==> src/rtl/mips_lsu.sv <==
// Load/store unit: one request at a time, byte-lane select with sign/zero extension,
// read-modify-write for SB/SH, and CPU big-endian <-> RAM byte-reversed word order.
module mips_lsu (
  input  logic        clk,
  input  logic        reset,
  input  logic        req_valid,
  output logic        req_ready,
  input  logic [2:0]  req_op,
  input  logic [31:0] req_addr,
  input  logic [31:0] req_wdata,
  output logic        resp_valid,
  output logic [31:0] resp_rdata,
  output logic        resp_err,
  output logic [31:0] data_address,
  output logic        data_read,
  output logic        data_write,
  output logic [31:0] data_writedata,
  input  logic [31:0] data_readdata
);

  localparam logic [2:0] OP_LB  = 3'b000;
  localparam logic [2:0] OP_LBU = 3'b001;
  localparam logic [2:0] OP_LH  = 3'b010;
  localparam logic [2:0] OP_LHU = 3'b011;
  localparam logic [2:0] OP_LW  = 3'b100;
  localparam logic [2:0] OP_SB  = 3'b101;
  localparam logic [2:0] OP_SH  = 3'b110;
  localparam logic [2:0] OP_SW  = 3'b111;

  typedef enum logic [1:0] {IDLE, READ, WRITE, RESP} state_t;

  state_t      state_reg, state_next;
  logic [2:0]  op_reg;
  logic [31:0] addr_reg;
  logic [15:0] wdata_reg;
  logic [31:0] wword_reg;
  logic [31:0] rdata_reg;
  logic        err_reg;

  logic        accept;
  logic        req_half;
  logic        req_word;
  logic        misalign;
  logic        op_is_store;
  logic [31:0] rd_swapped;
  logic [31:0] wr_swapped;
  logic [31:0] sb_merged;
  logic [31:0] sh_merged;
  logic [31:0] load_result;
  logic [7:0]  byte_sel;
  logic [15:0] half_sel;

  assign req_ready = (state_reg == IDLE) && !reset;
  assign accept    = req_valid && req_ready;

  assign req_half    = (req_op == OP_LH) || (req_op == OP_LHU) || (req_op == OP_SH);
  assign req_word    = (req_op == OP_LW) || (req_op == OP_SW);
  assign misalign    = (req_half && req_addr[0]) || (req_word && (req_addr[1:0] != 2'b00));
  assign op_is_store = op_reg[2] && (op_reg != OP_LW);

  // Byte reversal both ways, plus the per-lane merge used by SB/SH.
  genvar gi;
  generate
    for (gi = 0; gi < 4; gi++) begin : g_lane
      localparam int HI = (gi % 2 == 0) ? 15 : 7;
      assign rd_swapped[8*gi +: 8] = data_readdata[8*(3-gi) +: 8];
      assign wr_swapped[8*gi +: 8] = req_wdata[8*(3-gi) +: 8];
      assign sb_merged[8*gi +: 8]  = (addr_reg[1:0] == 2'(gi)) ? wdata_reg[7:0]
                                                                : data_readdata[8*gi +: 8];
      assign sh_merged[8*gi +: 8]  = (addr_reg[1] == 1'(gi / 2)) ? wdata_reg[HI -: 8]
                                                                  : data_readdata[8*gi +: 8];
    end
  endgenerate

  assign byte_sel = data_readdata[{addr_reg[1:0], 3'b000} +: 8];
  assign half_sel = {data_readdata[{addr_reg[1], 4'b0000} +: 8],
                     data_readdata[{addr_reg[1], 4'b1000} +: 8]};

  always_comb begin
    load_result = rd_swapped;
    case (op_reg)
      OP_LB:   load_result = {{24{byte_sel[7]}}, byte_sel};
      OP_LBU:  load_result = {24'h0, byte_sel};
      OP_LH:   load_result = {{16{half_sel[15]}}, half_sel};
      OP_LHU:  load_result = {16'h0, half_sel};
      default: load_result = rd_swapped;
    endcase
  end

  always_ff @(posedge clk) begin
    if (reset) state_reg <= IDLE;
    else       state_reg <= state_next;
  end

  always_comb begin
    state_next = state_reg;
    case (state_reg)
      IDLE: begin
        if (accept) begin
          if (misalign)             state_next = RESP;
          else if (req_op == OP_SW) state_next = WRITE;
          else                      state_next = READ;
        end
      end
      READ:    state_next = op_is_store ? WRITE : RESP;
      WRITE:   state_next = RESP;
      RESP:    state_next = IDLE;
      default: state_next = IDLE;
    endcase
  end

  always_ff @(posedge clk) begin
    if (reset) begin
      op_reg    <= 3'b000;
      addr_reg  <= 32'h0;
      wdata_reg <= 16'h0;
      wword_reg <= 32'h0;
      rdata_reg <= 32'h0;
      err_reg   <= 1'b0;
    end else begin
      if (accept) begin
        op_reg    <= req_op;
        addr_reg  <= req_addr;
        wdata_reg <= req_wdata[15:0];
        err_reg   <= misalign;
        // SW skips READ, so its RAM-order word is formed at accept time.
        wword_reg <= wr_swapped;
        if (misalign) rdata_reg <= 32'h0;
      end
      if (state_reg == READ) begin
        if (op_is_store) wword_reg <= (op_reg == OP_SB) ? sb_merged : sh_merged;
        else             rdata_reg <= load_result;
      end
      if (state_reg == WRITE) rdata_reg <= 32'h0;
    end
  end

  assign resp_valid     = (state_reg == RESP);
  assign resp_err       = resp_valid && err_reg;
  assign resp_rdata     = rdata_reg;
  assign data_read      = (state_reg == READ);
  assign data_write     = (state_reg == WRITE);
  assign data_address   = (data_read || data_write) ? {addr_reg[31:2], 2'b00} : 32'h0;
  assign data_writedata = data_write ? wword_reg : 32'h0;

endmodule

==> config.mk <==
export PLATFORM = asap7
export DESIGN_NAME = mips_lsu
export DESIGN_NICKNAME = d
export VERILOG_FILES = /design/src/rtl/mips_lsu.sv
export SDC_FILE = /design/constraint.sdc
export NUM_CORES = 1
export LEC_CHECK = 0
export ABC_AREA = 1
export BUFFER_PORTS_ARGS = -buffer_cell BUFx3_ASAP7_75t_R
export CAP_MARGIN = 10
export CELL_PAD_IN_SITES_DETAIL_PLACEMENT = 1
export CELL_PAD_IN_SITES_GLOBAL_PLACEMENT = 1
export CORE_ASPECT_RATIO = 0.9
export CORE_MARGIN = 1
export CORE_UTILIZATION = 38
export CORNER = WC
export CTS_CLUSTER_DIAMETER = 50
export DETAILED_ROUTE_END_ITERATION = 7
export PLACE_DENSITY_LB_ADDON = 0.1
export SLEW_MARGIN = 20
export SYNTH_ARGS = -nofsm -noshare
export SYNTH_HDL_FRONTEND = slang
export SYNTH_SLANG_ARGS = --single-unit
==> constraint.sdc <==
# times in ps, capacitances in fF
create_clock -name clk -period 369 [get_ports clk]
set_input_delay 18.45 -clock clk [delete_from_list [all_inputs] [get_ports clk]]
set_output_delay 18.45 -clock clk [all_outputs]
set_load 5 [all_outputs]
==> results.json <==
{
  "die_w_um": 20.4,
  "dp_hpwl_mm": 2.56,
  "rsz0062_at_grt": "true",
  "n_antenna_cell": 0,
  "die_area_sq_um": 379,
  "portBuffers": 200,
  "outcome": "finished, violations left",
  "syn_area_per_cell_sq_um": 0.114,
  "die_h_um": 18.6,
  "hold_path.class": "primary input to flip-flop",
  "overflow": 0,
  "clkSinkCount": 118,
  "ios": 203,
  "grt_pass1_wl_mm": 6.19,
  "ant_nets": 0,
  "fmaxAchievable_ghz": 2.11,
  "routabilityCongestion": 0.557,
  "viasPerCell": 6.86,
  "period_minus_slack_ps": 474,
  "drc": 0,
  "first_pass_iters": 4,
  "p_leak_nw": 3040,
  "violations": "negative setup slack",
  "routed_wirelength_mm": 4.52,
  "place_area_sq_um": 141,
  "num_vias": 11900,
  "post-route-util_pct": 62.3,
  "cts.clk_slew.worst_paths_ps": 23,
  "fin_ws_ps": -105,
  "cap_violations": 0,
  "clock_latency_ps": 126,
  "coreArea_sq_um": 302,
  "design_area_sq_um": 188,
  "multi_input_area_sq_um": 76.0,
  "start_kind": "flip-flop",
  "grt_max_degree": 46,
  "clockRootBuffer": "BUFx4",
  "ys_warn_count": 1,
  "tightest_slew_ps": 256,
  "layout-drive-gt1-share_pct": 54.0,
  "start_util_pct": 38.3,
  "area_delta_synth_final_pct": 62.7,
  "synth_cell_type_count": 27,
  "fill_cells": 2324,
  "grt_pass1_vias": 11200,
  "crit_fanout": 6,
  "relSlewSlack_pct": 20.0,
  "wire_per_inst_um": 2.61,
  "hold-worst-slack_ps": 1.67,
  "seqCellArea_sq_um": 34.5,
  "worst_setup_path_end_kind": "primary output",
  "ys_seq_area_share_pct": 29.7,
  "synthCells": 1011,
  "cts_buffers": 17,
  "power_density_nw_per_um2": 6910,
  "nets": 1702,
  "fin_crit_sh_pct": 129,
  "slew_violations": 0,
  "htree_levels": 4,
  "crit_required_ps": 351,
  "setup_violations": 182,
  "cts_tree": "built",
  "synth_area_sq_um": 116,
  "arrival_ps": 456,
  "ys_seq_elements": 118,
  "peakVddDrop_mv": 2.82,
  "finalHoldViolations": 0,
  "clockBufferDepth": 2,
  "path_class": "flip-flop to primary output",
  "rows": 61,
  "grt_usage_pct": 13.3,
  "drt-initial-drc-count": 154,
  "worst_clock_skew_ps": 7.22
}
[synth_stat cells]
master    count  area, sq um
NOR2x1      124         10.8
INVx5         1        0.102
BUFx4f        3        0.350
AND2x2       57         4.99
AO21x1       95         8.31
AOI21x1     119         13.9
NOR2x2        2        0.292
OA21x2       37         3.78
OR3x1        17         1.49
NAND2x1      95         8.31
BUFx2        57         4.16
NAND2x2       7         1.02
AND2x4        1        0.146
INVx2         4        0.233
INVx3         1       0.0729
TIELOx1       1       0.0437
AND3x1       54         4.72
OAI22x1       6        0.875
DFFHQNx1    118         34.4
BUFx3         7        0.612
INVx4         2        0.175
BUFx6f        3        0.437
BUFx12f       4         1.05
AOI211x1      3        0.525
OAI21x1      81         9.45
INVx1       107         4.68
NAND3x1       5        0.802
[per-stage QoR]
step	setup TNS (ps)	setup WS [ps]	power [mW]	instances
2_1_floorplan	-1442	-27.0	0.661	1012
3_3_place_gp	-66.9	-7.93	0.763	1363
3_5_place_dp	-330	-11.6	0.765	1363
4_1_cts	-6511	-97.8	1.24	1702
5_1_grt	-12990	-120	1.33	1732
6_report	-11158	-105	1.30	1732
[area by class of cell]
cell class,count,share of cell area (%)
multi-input cells,703,40.4
repair buffers,643,33.5
flip-flops and latches,118,18.3
clock buffers,26,2.90
inverters,115,2.86
well taps,122,1.89
clock inverters,3,0.132
tie cells,2,0.0465
[report_power, final]
part / internal [mW] / switching (mW) / total (mW)
clock: 0.245 / 0.132 / 0.378
sequential: 0.347 / 0.0187 / 0.366
combinational: 0.262 / 0.293 / 0.558
total: 0.854 / 0.444 / 1.30
[worst paths after layout]
check	slack [ps]	from	endpoint	cells past startpoint
setup / recovery	-105	state_reg[0]	data_address[18]	8
hold / removal	2	req_wdata[7]	wdata_reg[7]	6
setup reg to reg	-58	state_reg[1]	wword_reg[21]	9
hold reg to reg	100	resp_rdata[13]	resp_rdata[13]	3
[cell families (layout without fill, tap and decap cells)]
family                 Yosys count  count (layout)  synth area share (%)
and+or+nand+nor                362             362                  28.2
AOI/OAI and AO/OA              341             341                  31.8
buffers and inverters          189             787                  10.3
DFF                            118             118                  29.7
other                            1               2                0.0378
[what timing repair did]
action | CTS | global route
resized for setup | 236 | 148
setup buffers | 15 | 11
setup endpoints to repair | 136 | 179
gates cloned | 15 | 7
pin swaps | 11 | 22
hold endpoints to repair | 118 | 15
hold buffers | 280 | 13
[cells in the final DEF, fill, tap and decap left out, types with 22 or more instances in the layout]
master    instances
BUFx12f          28
BUFx6f          111
INVx1           103
AND2x4           32
OA21x2           37
BUFx3           168
NOR2x1           86
BUFx2           330
NAND2x2          47
BUFx10           22
AND3x1           52
AO21x1           95
DFFHQNx1        116
OAI21x1          81
AND2x2           26
NOR2x2           40
AOI21x1         119
NAND2x1          55
[per-layer routing]
layer  track usage [%]  wire length [um]  vias up
M6                   0                 0        0
M4                4.23               371      164
M1                   -                 -     4453
M7                   0                 0        -
M3                29.1              2380      701
M2                27.9              1610     6558
M5                3.03               157        2
[worst max-delay path, cell delays in order, from the launching register on]
cell,delay (ps)
DFFHQNx1,85
INVx2,19
BUFx3,32
NOR2x2,19
INVx3,16
NAND2x2,45
BUFx6f,47
AND2x4,32
BUFx6f,27
Note: power is estimated with default switching activity, not from simulation.
